[src/rtl/outport_uart_tx.sv]
// Captures changes on the CPU output port into a small FIFO and
// serialises each word as four 8N1 UART frames, LSB byte first.
module outport_uart_tx #(
    parameter int CLKS_PER_BIT = 434,
    parameter int FIFO_DEPTH   = 4,
    parameter int CNT_W        = 3
) (
    input  logic             Clock,
    input  logic             Reset,
    input  logic [31:0]      Output_Data,
    input  logic             Run,
    output logic             Tx,
    output logic             Busy,
    output logic             Overflow,
    output logic [CNT_W-1:0] Fifo_Count
);

    localparam int PTR_W  = $clog2(FIFO_DEPTH);
    localparam int BAUD_W = $clog2(CLKS_PER_BIT);

    localparam logic [CNT_W-1:0]  DEPTH_C  = CNT_W'(FIFO_DEPTH);
    localparam logic [BAUD_W-1:0] BAUD_MAX = BAUD_W'(CLKS_PER_BIT - 1);

    typedef enum logic [1:0] {
        IDLE,
        START,
        DATA,
        STOP
    } state_t;

    state_t            state;
    state_t            state_next;
    logic [31:0]       last_data;
    logic [31:0]       mem [FIFO_DEPTH];
    logic [PTR_W-1:0]  wr_ptr;
    logic [PTR_W-1:0]  rd_ptr;
    logic [CNT_W-1:0]  count_next;
    logic [31:0]       tx_word;
    logic [31:0]       word_next;
    logic [1:0]        byte_idx;
    logic [1:0]        byte_next;
    logic [2:0]        bit_idx;
    logic [2:0]        bit_next;
    logic [BAUD_W-1:0] baud_cnt;
    logic [BAUD_W-1:0] baud_next;
    logic              baud_done;
    logic              tx_next;
    logic              push_req;
    logic              push;
    logic              pop;

    assign push_req  = Run && (Output_Data != last_data);
    assign pop       = (state == IDLE) && (Fifo_Count != '0);
    // A full FIFO still accepts a word when the head leaves on the same edge
    assign push      = push_req && ((Fifo_Count < DEPTH_C) || pop);
    assign baud_done = (baud_cnt == BAUD_MAX);

    always_comb begin
        count_next = Fifo_Count;
        unique case ({push, pop})
            2'b10:   count_next = Fifo_Count + 1'b1;
            2'b01:   count_next = Fifo_Count - 1'b1;
            default: count_next = Fifo_Count;
        endcase
    end

    always_ff @(posedge Clock or negedge Reset) begin
        if (!Reset) begin
            last_data  <= '0;
            wr_ptr     <= '0;
            rd_ptr     <= '0;
            Fifo_Count <= '0;
            Overflow   <= 1'b0;
        end else begin
            if (push_req) begin
                last_data <= Output_Data;
            end
            if (push) begin
                wr_ptr <= wr_ptr + 1'b1;
            end
            if (pop) begin
                rd_ptr <= rd_ptr + 1'b1;
            end
            if (push_req && !push) begin
                Overflow <= 1'b1;
            end
            Fifo_Count <= count_next;
        end
    end

    always_ff @(posedge Clock) begin
        if (push) begin
            mem[wr_ptr] <= Output_Data;
        end
    end

    always_comb begin
        state_next = state;
        word_next  = tx_word;
        byte_next  = byte_idx;
        bit_next   = bit_idx;
        baud_next  = baud_cnt;
        tx_next    = 1'b1;
        unique case (state)
            IDLE: begin
                if (pop) begin
                    word_next  = mem[rd_ptr];
                    byte_next  = 2'd0;
                    baud_next  = '0;
                    state_next = START;
                end
            end
            START: begin
                tx_next = 1'b0;
                if (baud_done) begin
                    baud_next  = '0;
                    bit_next   = 3'd0;
                    state_next = DATA;
                end else begin
                    baud_next = baud_cnt + 1'b1;
                end
            end
            DATA: begin
                tx_next = tx_word[{byte_idx, bit_idx}];
                if (baud_done) begin
                    baud_next = '0;
                    if (bit_idx == 3'd7) begin
                        state_next = STOP;
                    end else begin
                        bit_next = bit_idx + 1'b1;
                    end
                end else begin
                    baud_next = baud_cnt + 1'b1;
                end
            end
            STOP: begin
                if (baud_done) begin
                    baud_next = '0;
                    if (byte_idx == 2'd3) begin
                        state_next = IDLE;
                    end else begin
                        byte_next  = byte_idx + 1'b1;
                        state_next = START;
                    end
                end else begin
                    baud_next = baud_cnt + 1'b1;
                end
            end
        endcase
    end

    // Tx is a flop so the line stays glitch-free; it trails the state by one cycle
    always_ff @(posedge Clock or negedge Reset) begin
        if (!Reset) begin
            state    <= IDLE;
            tx_word  <= '0;
            byte_idx <= '0;
            bit_idx  <= '0;
            baud_cnt <= '0;
            Tx       <= 1'b1;
            Busy     <= 1'b0;
        end else begin
            state    <= state_next;
            tx_word  <= word_next;
            byte_idx <= byte_next;
            bit_idx  <= bit_next;
            baud_cnt <= baud_next;
            Tx       <= tx_next;
            Busy     <= (state_next != IDLE) || (count_next != '0);
        end
    end

endmodule

[config.mk]
export PLATFORM = ihp-sg13g2
export DESIGN_NAME = outport_uart_tx
export DESIGN_NICKNAME = d
export VERILOG_FILES = /design/src/rtl/outport_uart_tx.sv
export SDC_FILE = /design/constraint.sdc
export NUM_CORES = 1
export LEC_CHECK = 0
export BUFFER_PORTS_ARGS = -buffer_cell sg13g2_buf_1
export CORE_ASPECT_RATIO = 1.5
export CORE_UTILIZATION = 55
export CTS_CLUSTER_SIZE = 6
export DETAILED_ROUTE_END_ITERATION = 10
export PLACE_DENSITY = 0.75
export RECOVER_POWER = 25
export SLEW_MARGIN = 30
export SYNTH_ARGS = -nofsm -noshare
export SYNTH_HDL_FRONTEND = slang
export SYNTH_SLANG_ARGS = --single-unit
[constraint.sdc]
create_clock -name Clock -period 1.79 [get_ports Clock]
set_input_delay 0 -clock Clock [delete_from_list [all_inputs] [get_ports Clock]]
set_output_delay 0 -clock Clock [all_outputs]
set_load 0.05 [all_outputs]
* Word level (Yosys, flattened, before mapping) *
Memories as Yosys holds them, arrays and structs flattened. A register that Yosys moved wholly into a read port is not among the register bits.
Cells that the tools add are included.

word-level totals
  input bits = 35
  memories kept = 1
  RAM bits = 128
  register bits = 58
  output and inout port bits = 6

memory list
  name  words  width  read ports  clocked after memory_dff  wr ports  RTL line  text
  mem   4      32     1           1                         1         34        logic [31:0] mem [FIFO_DEPTH];

operators by class
  mux-type cells = 24
  order comparisons = 2
  equality and inequality tests = 15
  reductions and logical operators = 18
  $add $sub $neg = 7

operators by type and width
  operator                                                                       count
  32-bit != test                                                                 1
  9-bit 2-to-1 mux                                                               2
  9-bit one-hot mux with 2 select lines                                          1
  2-bit 2-to-1 mux                                                               8
  2-bit != test (second input constant)                                          6
  3-bit one-hot mux with 2 select lines                                          2
  9-bit by 1-bit adder with 9-bit output (second input constant)                 1
  9-bit equality test (second input constant)                                    1
  3-bit 2-to-1 mux                                                               3
  2-bit equality test (second input constant)                                    4
  2-bit one-hot mux with 4 select lines                                          1
  4-bit AND reduction                                                            2
  2-bit by 1-bit adder with 2-bit output (second input constant)                 3
  3-bit by 1-bit adder with 3-bit output (second input constant)                 2
  5-bit by 6-bit less-than comparator with 1-bit output (second input constant)  1
  2-bit nonzero test                                                             3
  3-bit nonzero test                                                             2
  1-bit binary-select mux with 5-bit select                                      1
  2-bit by 1-bit equality test with 1-bit output (second input constant)         2
  1-bit logical AND                                                              4
  1-bit 2-to-1 mux                                                               4
  2-bit one-hot mux with 2 select lines                                          1
  3-bit equality test (second input constant)                                    1
  3-bit less-than comparator (second input constant)                             1
  other kinds (7)                                                                9

* Logic depth before layout (Yosys ltp) *
Gate-level depths: netlist of run 1.

  word-level depth = 8
  depth in mapped cells = 10
  gate-level depth less buffers = 6

* Worst setup path after synthesis of run 1 *
No wires, ideal clock.

  kind = reg-to-reg
  from = register Fifo_Count[1]
  to = register tx_word[10] (read register of mem)
  path buffers = 3
  required time = 1668 ps
  library setup time = 122 ps
  setup slack = 482 ps
  cell stages (with the launch flop) = 7
  arrival = 1186 ps
  clock period less this slack = 1308 ps
  cell sequence = dfrbpq_1 -> buf_1 -> nor3_1 -> nor2_1 -> buf_1 -> buf_1 -> mux2_1

between the ends
  longest elaborated chain between the ends = 3

ends and longest elaborated chain
  element                        RTL line  text
  from (decl)                    15        output logic [CNT_W-1:0] Fifo_Count
  from (signal assigned)         87        Fifo_Count <= count_next;
  3-bit nonzero test             53        assign pop = (state == IDLE) && (Fifo_Count != '0);
  1-bit logical AND              53
  2-bit AND reduction (no line)  -
  to (decl)                      38        logic [31:0] tx_word;

No other way between the ends.
A chain may end at the register's enable or synchronous reset.

* Worst setup path in the final report of run 1 *
  from = input Output_Data[12]
  to = register Fifo_Count[0]

between the ends
  longest elaborated chain between the ends = 5
  elaborated cells on any way between the ends = 6
  those cells by class = eq/ne: 3; mux: 1; reduce/logical: 2

ends and longest elaborated chain
  element                                                                                       RTL line  text
  from (decl)                                                                                   10        input logic [31:0] Output_Data,
  32-bit != test *                                                                              52        assign push_req = Run && (Output_Data != last_data);
  1-bit logical AND *                                                                           52
  1-bit logical AND *                                                                           55        assign push = push_req && ((Fifo_Count < DEPTH_C) || pop);
  2-bit by 1-bit equality test with 1-bit output / 2-bit equality test (equally long branches)  60        unique case ({push, pop})
  3-bit one-hot mux with 2 select lines *                                                       60
  via count_next[0]                                                                             37        logic [CNT_W-1:0] count_next;

Mark *: on every way through the listed nets, which the timed path passes. The rest lies on a longest branch.

==> results of run 1 <==
==> final cells by class <==
cell class | instances | area (sq um)
repair buffers | 166 | 1887
inverters | 10 | 54.43
clock inverters | 1 | 10.89
flip-flops and latches | 218 | 10680
fillers | 1412 | 11440
clock buffers | 49 | 2027
multi-input cells | 389 | 6800
tie cells | 128 | 929.0
==> final timing paths <==
kind / endpoint / slack [ns] / depth (start not counted)
max: Fifo_Count[0]$_DFF_PN0_ / -0.01 / 14
min: mem[1][7]$_DFFE_PP_ / 0.01 / 2
max reg2reg: Fifo_Count[0]$_DFF_PN0_ / 0.01 / 12
min reg2reg: Overflow$_DFFE_PN0P_ / 0.28 / 2
max in group asynchronous: tx_word[5]$_DFFE_PN0P_ / 1.15 / 3
min in group asynchronous: tx_word[28]$_DFFE_PN0P_ / 0.08 / 1
==> cell usage after synthesis <==
cell type	instances
sg13g2_and2_1	3
sg13g2_nand3_1	13
sg13g2_and3_2	1
sg13g2_xor2_1	2
sg13g2_nor2_1	12
sg13g2_or2_1	3
sg13g2_nand2_2	1
sg13g2_a221oi_1	1
sg13g2_buf_2	3
sg13g2_nor2b_1	1
sg13g2_and4_1	1
sg13g2_nor4_1	2
sg13g2_nand2_1	10
sg13g2_xnor2_1	36
sg13g2_mux2_2	7
sg13g2_nor3_1	5
sg13g2_buf_1	24
sg13g2_tiehi	1
sg13g2_mux4_1	41
sg13g2_a22oi_1	1
sg13g2_dfrbpq_1	218
sg13g2_nand4_1	10
sg13g2_nand3b_1	3
sg13g2_a21oi_1	12
sg13g2_inv_1	10
sg13g2_o21ai_1	19
sg13g2_buf_16	3
sg13g2_a21o_1	7
sg13g2_mux2_1	190
sg13g2_buf_8	43
sg13g2_buf_4	11
sg13g2_nand2b_1	5
sg13g2_nor4_2	3
==> cell families after synthesis <==
kind of cell    count (synthesis)  synth area share
compound gates                 40           0.02076
buf+inv                        94           0.08218
other cells                     1         0.0003809
mux                           238            0.2703
xor+xnor                       38           0.02895
flops                         218            0.5605
simple gates                   73           0.03695
==> power groups by stage <==
stage               registers (W)  clock network, W  logic [W]
floorplan                 0.00689                 0   0.000343
global placement          0.00690                 0   0.000401
detailed placement        0.00691                 0   0.000412
CTS                       0.00687           0.00521   0.000439
global route              0.00688           0.00539   0.000483
finish                    0.00687           0.00518   0.000444
==> per-stage QoR <==
stage | setup slack (ns) | setup TNS [ns] | cells | hold slack (ns) | utilization
2_1_floorplan | 0.4824 | 0 | 829 | 0.09701 | -
3_3_place_gp | -0.01059 | -0.09349 | 875 | 0.2710 | 0.5854
3_5_place_dp | -0.08957 | -5.767 | 875 | 0.2753 | 0.5854
4_1_cts | 0.0003892 | 0 | 942 | 0.003575 | 0.6538
5_1_grt | -0.08130 | -0.8168 | 961 | 0.008610 | 0.6619
6_report | -0.01418 | -0.01418 | 961 | 0.01474 | 0.6619
==> flip-flops by register name, indices dropped and copies added (netlist names) <==
register	cells
mem	128
last_data	32
tx_word	32
baud_cnt	9
Fifo_Count	3
bit_idx	3
byte_idx	2
rd_ptr	2
state	2
wr_ptr	2
Busy	1
Overflow	1
Tx	1
==> worst max-delay path, stage by stage <==
cell and delay (ns):
sg13g2_dlygate4sd3_1 0.35, sg13g2_buf_1 0.15, sg13g2_xnor2_1 0.13, sg13g2_nand4_1 0.31, sg13g2_nor4_2 0.24, sg13g2_a221oi_1 0.17, sg13g2_buf_1 0.10, sg13g2_buf_1 0.06
sg13g2_buf_1 0.07, sg13g2_buf_1 0.07, sg13g2_buf_1 0.06, sg13g2_buf_1 0.06, sg13g2_mux2_2 0.13, sg13g2_xnor2_1 0.09
==> repair_timing <==
item / 4_1_cts / 5_1_grt
gates resized for setup: 1 / 14
setup buffers: 1 / 19
hold buffers: 16 / 0
hold endpoints to repair: 66 / 0
pin swaps: 4 / 1
setup endpoints to repair: 112 / 126
==> per-layer routing <==
layer | track usage | vias up | part of all wire
Metal5 | 0 | - | 0.00044
Metal2 | 0.2403 | 2894 | 0.60
Metal3 | 0.1186 | 127 | 0.38
Metal1 | - | 3124 | -
Metal4 | 0.001148 | 2 | 0.026
==> impl_metrics.prom, run 1 <==
# TYPE chip_impl_metric gauge
chip_impl_info{name="status",value="complete, but fails checks"} 1
chip_impl_info{name="violations",value="setup timing"} 1
chip_impl_metric{name="clkLatencyLatePin",unit="ns"} 0.30
chip_impl_metric{name="die-area",unit="sq mm"} 0.04916
chip_impl_info{name="rr_startpoint",value="last_data[22]$_DFFE_PN0P_"} 1
chip_impl_metric{name="dpl-instance-area",unit="sq mm"} 0.01980
chip_impl_metric{name="fin_skew",unit="ns"} 0.009815
chip_impl_metric{name="cp.required",unit="ns"} 1.97
chip_impl_metric{name="timing.final.hold_violations",unit=""} 0
chip_impl_info{name="cts_root_buffer",value="sg13g2_buf_8"} 1
chip_impl_metric{name="worst_slack",unit="ns"} -0.01418
chip_impl_metric{name="top_level_ports",unit=""} 41
chip_impl_metric{name="numPortBuffers",unit=""} 40
chip_impl_metric{name="globalplace.congestion",unit=""} 0.4754
chip_impl_info{name="critPathLaunch",value="Output_Data[12]"} 1
chip_impl_metric{name="dr.pass1.iters",unit=""} 4
chip_impl_metric{name="final_setup_violation_count",unit=""} 1
chip_impl_metric{name="yosysWarningCount",unit=""} 1
chip_impl_metric{name="power.total",unit="W"} 0.01249
chip_impl_metric{name="synthesized_cell_area",unit="sq mm"} 0.01905
chip_impl_metric{name="timing.slew.headroom",unit=""} 0.8494
chip_impl_metric{name="clock-sinks",unit=""} 218
chip_impl_info{name="end_kind",value="flop"} 1
chip_impl_metric{name="ys_seq_elements",unit=""} 218
chip_impl_metric{name="initial_cell_density_of_the_core",unit=""} 0.5632
chip_impl_metric{name="ant_nets",unit=""} 0
chip_impl_metric{name="gr-usage-all-layers",unit=""} 0.08726
chip_impl_metric{name="pwr-share-clk",unit=""} 0.415
chip_impl_metric{name="power.internal",unit="W"} 0.01061
chip_impl_metric{name="design.core.area",unit="sq mm"} 0.03383
chip_impl_metric{name="post-route-period-util",unit=""} 1.008
chip_impl_metric{name="n_antenna_cell",unit=""} 0
chip_impl_metric{name="detailedPlacementHpwl",unit="mm"} 23.44
chip_impl_metric{name="crit_path_max_fanout",unit=""} 6
chip_impl_info{name="hold_path.class",value="in2reg"} 1
chip_impl_metric{name="cts_made_buffers",unit=""} 46
chip_impl_info{name="commonest_cells_after_routing_fill_and_taps_aside",value="sg13g2_dfrbpq_1 (217), sg13g2_mux2_1 (190), sg13g2_tiehi (128)"} 1
chip_impl_info{name="most_common_cell_after_layout_fill_and_taps_aside",value="sg13g2_dfrbpq_1"} 1
chip_impl_info{name="cts_tree",value="built"} 1
chip_impl_metric{name="wl_metal4",unit="microns"} 825
chip_impl_info{name="setup_repair_after_global_routing_missed_its_margin",value="yes"} 1
chip_impl_metric{name="vdd_ir_drop_max",unit="mV"} 5.099
chip_impl_metric{name="worst-slew-pin-transition",unit="ns"} 0.3775
chip_impl_metric{name="dr_total_vias",unit=""} 6147
chip_impl_metric{name="switching_share",unit=""} 0.1507
chip_impl_metric{name="cts.path.max_buffers",unit=""} 3
chip_impl_metric{name="seq_power_share",unit=""} 0.550
chip_impl_info{name="critPathKind",value="in2reg"} 1
chip_impl_metric{name="fp.dieW",unit="microns"} 187.0
chip_impl_metric{name="first_global_vias",unit=""} 6603
chip_impl_metric{name="detailed_route_wire_length_per_cell",unit="microns"} 33.00
chip_impl_metric{name="synth_cell_types",unit=""} 33
chip_impl_metric{name="arrival",unit="ns"} 1.98
chip_impl_metric{name="slew_violations",unit=""} 0
chip_impl_metric{name="antenna_found_initial",unit=""} 0
chip_impl_metric{name="routed_wirelength",unit="mm"} 31.71
chip_impl_metric{name="metal3RoutedLength",unit="mm"} 11.98
chip_impl_metric{name="nets",unit=""} 994
chip_impl_metric{name="ys_seq_area_frac",unit=""} 0.5605
chip_impl_metric{name="power.switching",unit="W"} 0.001883
chip_impl_metric{name="dieHeight",unit="microns"} 263.0
chip_impl_metric{name="pin_count_of_the_biggest_net_entering_global_routing",unit=""} 9
chip_impl_metric{name="rows",unit=""} 59
chip_impl_metric{name="cts_max_level",unit=""} 3
chip_impl_metric{name="cts.reportedPaths.clkPinSlew",unit="ns"} 0.02
chip_impl_metric{name="grt-ovfl-total",unit=""} 0
chip_impl_metric{name="yosysTopAreaCellShare",unit=""} 0.5605
chip_impl_metric{name="drcViolationCount",unit=""} 0
chip_impl_metric{name="post_synth.cell_area_avg",unit="sq um"} 27.14
chip_impl_metric{name="syn-instance-count",unit=""} 702
chip_impl_info{name="hp-start",value="Output_Data[7]"} 1
chip_impl_metric{name="maxCapViolCount",unit=""} 0
chip_impl_info{name="netlist.top_cell.by_area",value="sg13g2_dfrbpq_1"} 1
chip_impl_metric{name="floorplan.tapcells",unit=""} 0
chip_impl_metric{name="detail_route.vias_per_cell",unit=""} 6.396
chip_impl_metric{name="leakage_power",unit="nW"} 906.2
chip_impl_metric{name="area_growth_syn_to_layout",unit="%"} 17.51
chip_impl_metric{name="max_freq",unit="GHz"} 0.5543
chip_impl_metric{name="layout_min_cycle_time",unit="ns"} 1.804
chip_impl_metric{name="final_instance_area",unit="sq mm"} 0.02239
chip_impl_info{name="startpoint_type",value="primary input"} 1
chip_impl_metric{name="detail_route.wirelength.metal2",unit="mm"} 18.89
chip_impl_metric{name="number_of_max_fanout_violations_in_the_final_report",unit=""} 0
chip_impl_metric{name="dr.first_iter.drc_count",unit=""} 260
chip_impl_metric{name="p_comb_frac",unit=""} 0.036
chip_impl_info{name="largest_cells_by_area_after_synthesis",value="sg13g2_dfrbpq_1 (56%), sg13g2_mux2_1 (18%), sg13g2_mux4_1 (8.2%), sg13g2_buf_8 (5.3%), sg13g2_xnor2_1 (2.7%)"} 1
chip_impl_metric{name="post_route_cells_drive_above_1_share",unit=""} 0.1061
chip_impl_metric{name="grt_pass1_wl",unit="mm"} 49.01
chip_impl_metric{name="cell_pwr_density",unit="mW/mm^2"} 558.0
No activity file was read; power rests on OpenSTA's default activity.
==> run 2: changes to the inputs <==
Settings changed: ABC_AREA set to 1.
==> impl_metrics.prom, run 2 <==
# TYPE chip_impl_metric gauge
chip_impl_info{name="setup_repair_after_global_routing_missed_its_margin",value="no"} 1
chip_impl_metric{name="post_route_cells_drive_above_1_share",unit=""} 0.08298
chip_impl_metric{name="fin_skew",unit="ns"} 0.009188
chip_impl_metric{name="design.core.area",unit="sq mm"} 0.03462
chip_impl_metric{name="final_cells",unit=""} 1434
chip_impl_metric{name="detailedPlacementHpwl",unit="mm"} 25.78
chip_impl_metric{name="cp.required",unit="ns"} 1.96
chip_impl_metric{name="grt_pass1_wl",unit="mm"} 53.84
chip_impl_metric{name="routed_wirelength",unit="mm"} 34.49
chip_impl_metric{name="ant_nets",unit=""} 0
chip_impl_info{name="netlist.top_cell.by_area",value="sg13g2_dfrbpq_1"} 1
chip_impl_info{name="post-synth-top-count-cell",value="sg13g2_o21ai_1"} 1
chip_impl_metric{name="n_antenna_cell",unit=""} 0
chip_impl_metric{name="globalplace.congestion",unit=""} 0.4784
chip_impl_metric{name="post_synth.cell_area_avg",unit="sq um"} 16.75
chip_impl_metric{name="first_global_vias",unit=""} 8134
chip_impl_metric{name="fp.dieW",unit="microns"} 188.0
chip_impl_metric{name="cts.reportedPaths.clkPinSlew",unit="ns"} 0.02
chip_impl_metric{name="utilization",unit=""} 0.6520
chip_impl_metric{name="r2r_slack",unit="ns"} 0.13
chip_impl_info{name="rr_startpoint",value="last_data[17]$_DFFE_PN0P_"} 1
chip_impl_metric{name="dr_total_vias",unit=""} 8445
chip_impl_info{name="netlist_top_cells_count",value="sg13g2_o21ai_1 (292), sg13g2_dfrbpq_1 (218), sg13g2_nand2_1 (207), sg13g2_inv_1 (109), sg13g2_nor2_1 (63)"} 1
chip_impl_metric{name="cts_made_buffers",unit=""} 46
chip_impl_metric{name="cts_max_level",unit=""} 3
chip_impl_metric{name="tns",unit="ns"} 0
chip_impl_info{name="most_common_cell_after_layout_fill_and_taps_aside",value="sg13g2_o21ai_1"} 1
chip_impl_metric{name="area_growth_syn_to_layout",unit="%"} 16.96
chip_impl_info{name="synth_ff_type",value="sg13g2_dfrbpq_1"} 1
chip_impl_metric{name="dr.pass1.iters",unit=""} 5
chip_impl_metric{name="ys_seq_area_frac",unit=""} 0.5534
chip_impl_metric{name="post-place-cells",unit=""} 1372
chip_impl_metric{name="synth_cell_types",unit=""} 31
chip_impl_info{name="largest_cells_by_area_after_synthesis",value="sg13g2_dfrbpq_1 (55%), sg13g2_o21ai_1 (14%), sg13g2_nand2_1 (7.8%), sg13g2_inv_1 (3.1%), sg13g2_a21oi_1 (2.4%)"} 1
chip_impl_metric{name="dr.first_iter.drc_count",unit=""} 566
chip_impl_metric{name="die-area",unit="sq mm"} 0.04970
chip_impl_metric{name="post-route-period-util",unit=""} 0.9252
chip_impl_metric{name="yosysTopAreaCellShare",unit=""} 0.5534
chip_impl_metric{name="slew_violations",unit=""} 0
chip_impl_metric{name="dieHeight",unit="microns"} 264.4
chip_impl_metric{name="top_level_ports",unit=""} 41
chip_impl_metric{name="postCtsSetupBuffers",unit=""} 0
chip_impl_metric{name="arrival",unit="ns"} 1.82
chip_impl_metric{name="layout_min_cycle_time",unit="ns"} 1.656
chip_impl_metric{name="drcViolationCount",unit=""} 0
chip_impl_metric{name="nets",unit=""} 1467
chip_impl_metric{name="rows",unit=""} 60
chip_impl_info{name="cts_root_buffer",value="sg13g2_buf_8"} 1
chip_impl_metric{name="max_freq",unit="GHz"} 0.6038
chip_impl_metric{name="gr-usage-all-layers",unit=""} 0.09256
chip_impl_metric{name="cts.path.max_buffers",unit=""} 3
chip_impl_metric{name="timing.slew.headroom",unit=""} 0.8870
chip_impl_metric{name="floorplan.tapcells",unit=""} 0
chip_impl_metric{name="timing.final.hold_violations",unit=""} 0
chip_impl_metric{name="detailed_route_wire_length_per_cell",unit="microns"} 24.05
chip_impl_metric{name="cell_pwr_density",unit="mW/mm^2"} 716.3
chip_impl_info{name="startpoint_type",value="flop"} 1
chip_impl_metric{name="timing.hold.ws",unit="ns"} 0.01003
chip_impl_info{name="critPathLaunch",value="last_data[17]$_DFFE_PN0P_"} 1
chip_impl_metric{name="synthesized_cell_area",unit="sq mm"} 0.01930
chip_impl_metric{name="pin_count_of_the_biggest_net_entering_global_routing",unit=""} 9
chip_impl_metric{name="yosysWarningCount",unit=""} 1
chip_impl_metric{name="crit_path_max_fanout",unit=""} 8
chip_impl_metric{name="vdd_ir_drop_max",unit="mV"} 11.47
chip_impl_info{name="worstReg2RegEnd",value="mem[1][24]$_DFFE_PP_"} 1
chip_impl_metric{name="grt-ovfl-total",unit=""} 0
chip_impl_info{name="hold_path.class",value="in2reg"} 1
chip_impl_metric{name="clkLatencyLatePin",unit="ns"} 0.30
chip_impl_info{name="cts_tree",value="built"} 1
chip_impl_metric{name="final_setup_violation_count",unit=""} 0
chip_impl_info{name="critical_path.endpoint",value="mem[1][24]$_DFFE_PP_"} 1
chip_impl_metric{name="ys_seq_elements",unit=""} 218
chip_impl_info{name="end_kind",value="flop"} 1
chip_impl_metric{name="leakage_power",unit="nW"} 913.2
chip_impl_metric{name="antenna_found_initial",unit=""} 0
chip_impl_metric{name="worst-slew-pin-transition",unit="ns"} 0.2834
chip_impl_metric{name="maxCapViolCount",unit=""} 0
chip_impl_metric{name="largest_register_ffs",unit=""} 128
chip_impl_info{name="largest_registers_ranked_by_flip_flop_count",value="mem x128, last_data x32, tx_word x32"} 1
chip_impl_metric{name="clock-sinks",unit=""} 218
chip_impl_metric{name="numPortBuffers",unit=""} 40
chip_impl_info{name="critPathKind",value="reg2reg"} 1
chip_impl_metric{name="initial_cell_density_of_the_core",unit=""} 0.5575
chip_impl_info{name="status",value="finished, final reports clean"} 1
chip_impl_info{name="regMostFlops",value="mem"} 1
chip_impl_metric{name="detail_route.vias_per_cell",unit=""} 5.889
chip_impl_info{name="commonest_cells_after_routing_fill_and_taps_aside",value="sg13g2_o21ai_1 (292), sg13g2_dfrbpq_1 (218), sg13g2_nand2_1 (207)"} 1
chip_impl_metric{name="syn-instance-count",unit=""} 1152
chip_impl_metric{name="timing.reg2reg.worst_path_depth",unit=""} 15
chip_impl_metric{name="number_of_max_fanout_violations_in_the_final_report",unit=""} 0
==> run 2: timing repair <==
| action | in CTS | in global routing |
|---|---|---|
| endpoints found under the hold margin | 42 | 0 |
| gates resized for setup | 0 | 3 |
| endpoints found under the setup margin | 0 | 12 |
| hold buffers | 12 | 0 |
==> run 2: worst min-delay path by stage <==
stage          slack, ns  cells past startpoint       startpoint               endpoint
4_1_cts           0.0002                      5              Run  wr_ptr[0]$_DFFE_PN0P_
3_5_place_dp        0.23                      3  Output_Data[28]   mem[1][28]$_DFFE_PP_
3_3_place_gp        0.23                      3  Output_Data[28]   mem[1][28]$_DFFE_PP_
2_1_floorplan        0.1                      0            Reset         Busy$_DFF_PN0_
5_1_grt             0.01                      3  Output_Data[14]   mem[2][14]$_DFFE_PP_
6_report            0.01                      5              Run  wr_ptr[0]$_DFFE_PN0P_
==> run 2: layer usage <==
layer | GRT usage | wire [microns] | up-vias
Metal1 | - | - | 4394
Metal2 | 0.2639 | 20110 | 3832
Metal3 | 0.1231 | 13060 | 217
Metal4 | 0.0008154 | 1275 | 2
Metal5 | 0 | 40 | -
==> run 2: through the flow <==
step | setup WS [ns] | cell area, sq um | power, W
3_3_place_gp | 0.1817 | 20340 | 0.01085
6_report | 0.1339 | 22570 | 0.01617
3_5_place_dp | 0.1094 | 20340 | 0.01096
4_1_cts | 0.08851 | 22570 | 0.01618
5_1_grt | 0.004667 | 22570 | 0.01674
2_1_floorplan | 0.5643 | 20220 | 0.01054
==> run 2: critical path, cell delays in order (launching register included) <==
cell and delay [ns]:
sg13g2_dfrbpq_1 0.19, sg13g2_xnor2_1 0.17, sg13g2_nand2_1 0.11, sg13g2_nor2_1 0.08, sg13g2_nand2_1 0.07, sg13g2_nor2_2 0.07
sg13g2_nand2_2 0.06, sg13g2_nand2_2 0.04, sg13g2_inv_2 0.04, sg13g2_nand2_2 0.06, sg13g2_inv_4 0.04, sg13g2_nand3_1 0.10
sg13g2_buf_2 0.17, sg13g2_buf_1 0.19, sg13g2_nand2_1 0.09, sg13g2_o21ai_1 0.04
==> run 2: report_power, final <==
group	internal, W	total, W	switching (W)
sequential	0.00849	0.00900	0.000514
clock	0.00360	0.00519	0.00159
combinational	0.000785	0.00197	0.00119
total	0.0129	0.0162	0.00329
==> run 2: logic make-up (layout without fill, tap and decap cells) <==
family                 Yosys count  in the layout  synth area share
flip-flops                     218            218            0.5534
AND/OR/NAND/NOR                347            347            0.1436
other                            1            128         0.0003760
XOR/XNOR                        31             31           0.02331
buffers and inverters          187            342           0.09674
multiplexers                    19             19           0.01786
AO/OA/AOI/OAI                  349            349            0.1648
==> run 2: area by class of cell <==
cell class | count | area [sq um]
fill | 1640 | 12050
sequential | 218 | 10680
multi-input combinational | 746 | 6746
clock buffer | 49 | 2027
timing repair buffer | 175 | 1504
tie | 128 | 929.0
inverter | 117 | 676.8
clock inverter | 1 | 10.89
==> run 3: changes to the inputs <==
Settings changed: CTS_BUF_LIST set to sg13g2_buf_2.
==> impl_metrics.prom, run 3 (same netlist as run 2, synthesis figures left out) <==
# TYPE chip_impl_metric gauge
chip_impl_info{name="startpoint_type",value="flop"} 1
chip_impl_metric{name="place_worst_setup_slack",unit="ns"} 0.1094
chip_impl_metric{name="dr.first_iter.drc_count",unit=""} 581
chip_impl_metric{name="vdd_ir_drop_max",unit="mV"} 16.59
chip_impl_metric{name="dr.pass1.iters",unit=""} 5
chip_impl_metric{name="fin_skew",unit="ns"} 0.02647
chip_impl_metric{name="n_antenna_cell",unit=""} 0
chip_impl_metric{name="cts.reportedPaths.clkPinSlew",unit="ns"} 0.07
chip_impl_metric{name="globalplace.congestion",unit=""} 0.4784
chip_impl_info{name="most_common_cell_after_layout_fill_and_taps_aside",value="sg13g2_o21ai_1"} 1
chip_impl_metric{name="tns",unit="ns"} 0
chip_impl_metric{name="maxCapViolCount",unit=""} 0
chip_impl_metric{name="post_route_cells_drive_above_1_share",unit=""} 0.08877
chip_impl_metric{name="final_setup_violation_count",unit=""} 0
chip_impl_info{name="timing.critical_path.cells",value="xnor2_1 > nand2_1 > nor2_1 > nand2_1 > nor2_2 > nand2_2 > nand2_2 > inv_2 > nand2_2 > inv_4 > nand3_1 > buf_2 > buf_1 > nand2_1 > o21ai_1"} 1
chip_impl_metric{name="power.switching",unit="W"} 0.002854
chip_impl_metric{name="grt-ovfl-total",unit=""} 0
chip_impl_metric{name="floorplan.tapcells",unit=""} 0
chip_impl_metric{name="number_of_max_fanout_violations_in_the_final_report",unit=""} 0
chip_impl_info{name="status",value="finished, final reports clean"} 1
chip_impl_metric{name="timing.hold.ws",unit="ns"} 0.1726
chip_impl_metric{name="numPortBuffers",unit=""} 40
chip_impl_metric{name="routed_wirelength",unit="mm"} 34.08
chip_impl_info{name="timing.critical_path.slowest_stage_cell",value="sg13g2_dfrbpq_1"} 1
chip_impl_metric{name="detailed_route_wire_length_per_cell",unit="microns"} 22.92
chip_impl_metric{name="initial_cell_density_of_the_core",unit=""} 0.5575
chip_impl_metric{name="post-route-period-util",unit=""} 0.9240
chip_impl_info{name="regMostFlops",value="mem"} 1
chip_impl_metric{name="die-area",unit="sq mm"} 0.04970
chip_impl_metric{name="largest_register_ffs",unit=""} 128
chip_impl_metric{name="detail_route.vias_per_cell",unit=""} 5.740
chip_impl_metric{name="top_level_ports",unit=""} 41
chip_impl_metric{name="clkLatencyLatePin",unit="ns"} 0.43
chip_impl_metric{name="worst-slew-pin-transition",unit="ns"} 0.2772
chip_impl_metric{name="pin_count_of_the_biggest_net_entering_global_routing",unit=""} 9
chip_impl_metric{name="clock-sinks",unit=""} 218
chip_impl_info{name="commonest_cells_after_routing_fill_and_taps_aside",value="sg13g2_o21ai_1 (292), sg13g2_dfrbpq_1 (218), sg13g2_nand2_1 (207)"} 1
chip_impl_metric{name="dieHeight",unit="microns"} 264.4
chip_impl_metric{name="nets",unit=""} 1498
chip_impl_metric{name="drcViolationCount",unit=""} 0
chip_impl_metric{name="seq_power_share",unit=""} 0.700
chip_impl_info{name="end_kind",value="flop"} 1
chip_impl_metric{name="first_global_vias",unit=""} 8241
chip_impl_metric{name="detailedPlacementHpwl",unit="mm"} 25.78
chip_impl_metric{name="cts_max_level",unit=""} 3
chip_impl_info{name="largest_registers_ranked_by_flip_flop_count",value="mem x128, last_data x32, tx_word x32"} 1
chip_impl_metric{name="p_comb_frac",unit=""} 0.156
chip_impl_metric{name="gr-usage-all-layers",unit=""} 0.09168
chip_impl_info{name="critPathKind",value="reg2reg"} 1
chip_impl_metric{name="switching_share",unit=""} 0.2236
chip_impl_metric{name="pwr-share-clk",unit=""} 0.144
chip_impl_metric{name="max_freq",unit="GHz"} 0.6046
chip_impl_metric{name="fp.dieW",unit="microns"} 188.0
chip_impl_metric{name="timing.slew.headroom",unit=""} 0.8895
chip_impl_metric{name="max_stage_delay",unit="ns"} 0.21
chip_impl_metric{name="design.core.area",unit="sq mm"} 0.03462
chip_impl_metric{name="grt_pass1_wl",unit="mm"} 53.62
chip_impl_metric{name="cts_made_buffers",unit=""} 55
chip_impl_info{name="setup_repair_after_global_routing_missed_its_margin",value="no"} 1
chip_impl_metric{name="cts.path.max_buffers",unit=""} 3
chip_impl_metric{name="area_growth_syn_to_layout",unit="%"} 11.70
chip_impl_metric{name="r2r_slack",unit="ns"} 0.14
chip_impl_info{name="hold_path.class",value="in2reg"} 1
chip_impl_metric{name="register_area",unit="sq mm"} 0.01068
chip_impl_metric{name="rows",unit=""} 60
chip_impl_metric{name="layout_min_cycle_time",unit="ns"} 1.654
chip_impl_metric{name="leakage_power",unit="nW"} 927.4
chip_impl_metric{name="crit_path_max_fanout",unit=""} 8
chip_impl_metric{name="cp.required",unit="ns"} 2.09
chip_impl_metric{name="arrival",unit="ns"} 1.95
chip_impl_metric{name="fillers",unit=""} 1767
chip_impl_info{name="cts_tree",value="built"} 1
chip_impl_metric{name="area_used_by_multi_input_combinational_logic",unit="sq mm"} 0.006746
chip_impl_metric{name="power.internal",unit="W"} 0.009905
chip_impl_metric{name="slew_violations",unit=""} 0
chip_impl_metric{name="antenna_found_initial",unit=""} 0
chip_impl_info{name="cts_root_buffer",value="sg13g2_buf_2"} 1
chip_impl_metric{name="worst_slack",unit="ns"} 0.1360
chip_impl_metric{name="dr_total_vias",unit=""} 8535
chip_impl_metric{name="cell_pwr_density",unit="mW/mm^2"} 591.9
chip_impl_metric{name="ant_nets",unit=""} 0
chip_impl_metric{name="timing.final.hold_violations",unit=""} 0
## run 3: cell count changes in the layout (fill, tap and decap cells not counted), moves of 5 or more
cell / change
sg13g2_buf_2: +57
sg13g2_buf_16: -40
sg13g2_dlygate4sd3_1: +22
sg13g2_inv_1: +19
sg13g2_buf_8: -9
sg13g2_inv_2: +5
## run 3: layer usage
layer / track usage / wire length, microns / up-vias
Metal3: 0.1216 / 13030 / 226
Metal5: 0 / 15 / -
Metal4: 0.001631 / 1414 / 4
Metal1: - / - / 4453
Metal2: 0.2610 / 19610 / 3852
## run 3: timing repair
action	in CTS	in global routing
hold endpoints to repair	163	0
setup buffers	0	0
hold buffers	34	0
setup endpoints to repair	0	16
resized for setup	0	5
## run 3: final timing paths
check | endpoint | from | cells past startpoint
max | mem[1][24]$_DFFE_PP_ | last_data[17]$_DFFE_PN0P_ | 15
min | mem[1][15]$_DFFE_PP_ | Output_Data[15] | 4
max reg2reg | mem[1][24]$_DFFE_PP_ | last_data[17]$_DFFE_PN0P_ | 15
min reg2reg | rd_ptr[1]$_DFFE_PN0P_ | rd_ptr[1]$_DFFE_PN0P_ | 1
max in group asynchronous | last_data[5]$_DFFE_PN0P_ | Reset | 4
min in group asynchronous | byte_idx[0]$_DFFE_PN0P_ | Reset | 2
## run 3: cell type report
type                       instances  share of cell area
clock buffer                      57             0.02399
clock inverter                    24            0.006480
inverter                         117             0.03139
multi-input combinational        746              0.3129
sequential                       218              0.4954
tie                              128             0.04309
timing repair buffer             197             0.08677
## run 3: per-stage QoR
stage | utilization | instances | area, sq um | total power [W]
after floorplan | - | 1279 | 20220 | 0.01054
after global placement | 0.5875 | 1372 | 20340 | 0.01085
after detailed placement | 0.5875 | 1372 | 20340 | 0.01096
after CTS | 0.6225 | 1487 | 21550 | 0.01274
after global routing | 0.6227 | 1487 | 21560 | 0.01332
final | 0.6227 | 1487 | 21560 | 0.01276
## run 3: power groups by stage
stage	sequential (W)	clock, W	combinational, W
after detailed placement	0.00904	0	0.00192
after CTS	0.00893	0.00184	0.00197
after global routing	0.00902	0.00204	0.00227
after global placement	0.00901	0	0.00184
after floorplan	0.00894	0	0.00160
final	0.00893	0.00183	0.00199
## run 3: worst max-delay path: cells and delay by family, from the launching register on
family,cells,cell delay (ns)
AO/OA/AOI/OAI,1,0.04
XOR/XNOR,1,0.17
buffers and inverters,4,0.44
flip-flops,1,0.21
AND/OR/NAND/NOR,9,0.68
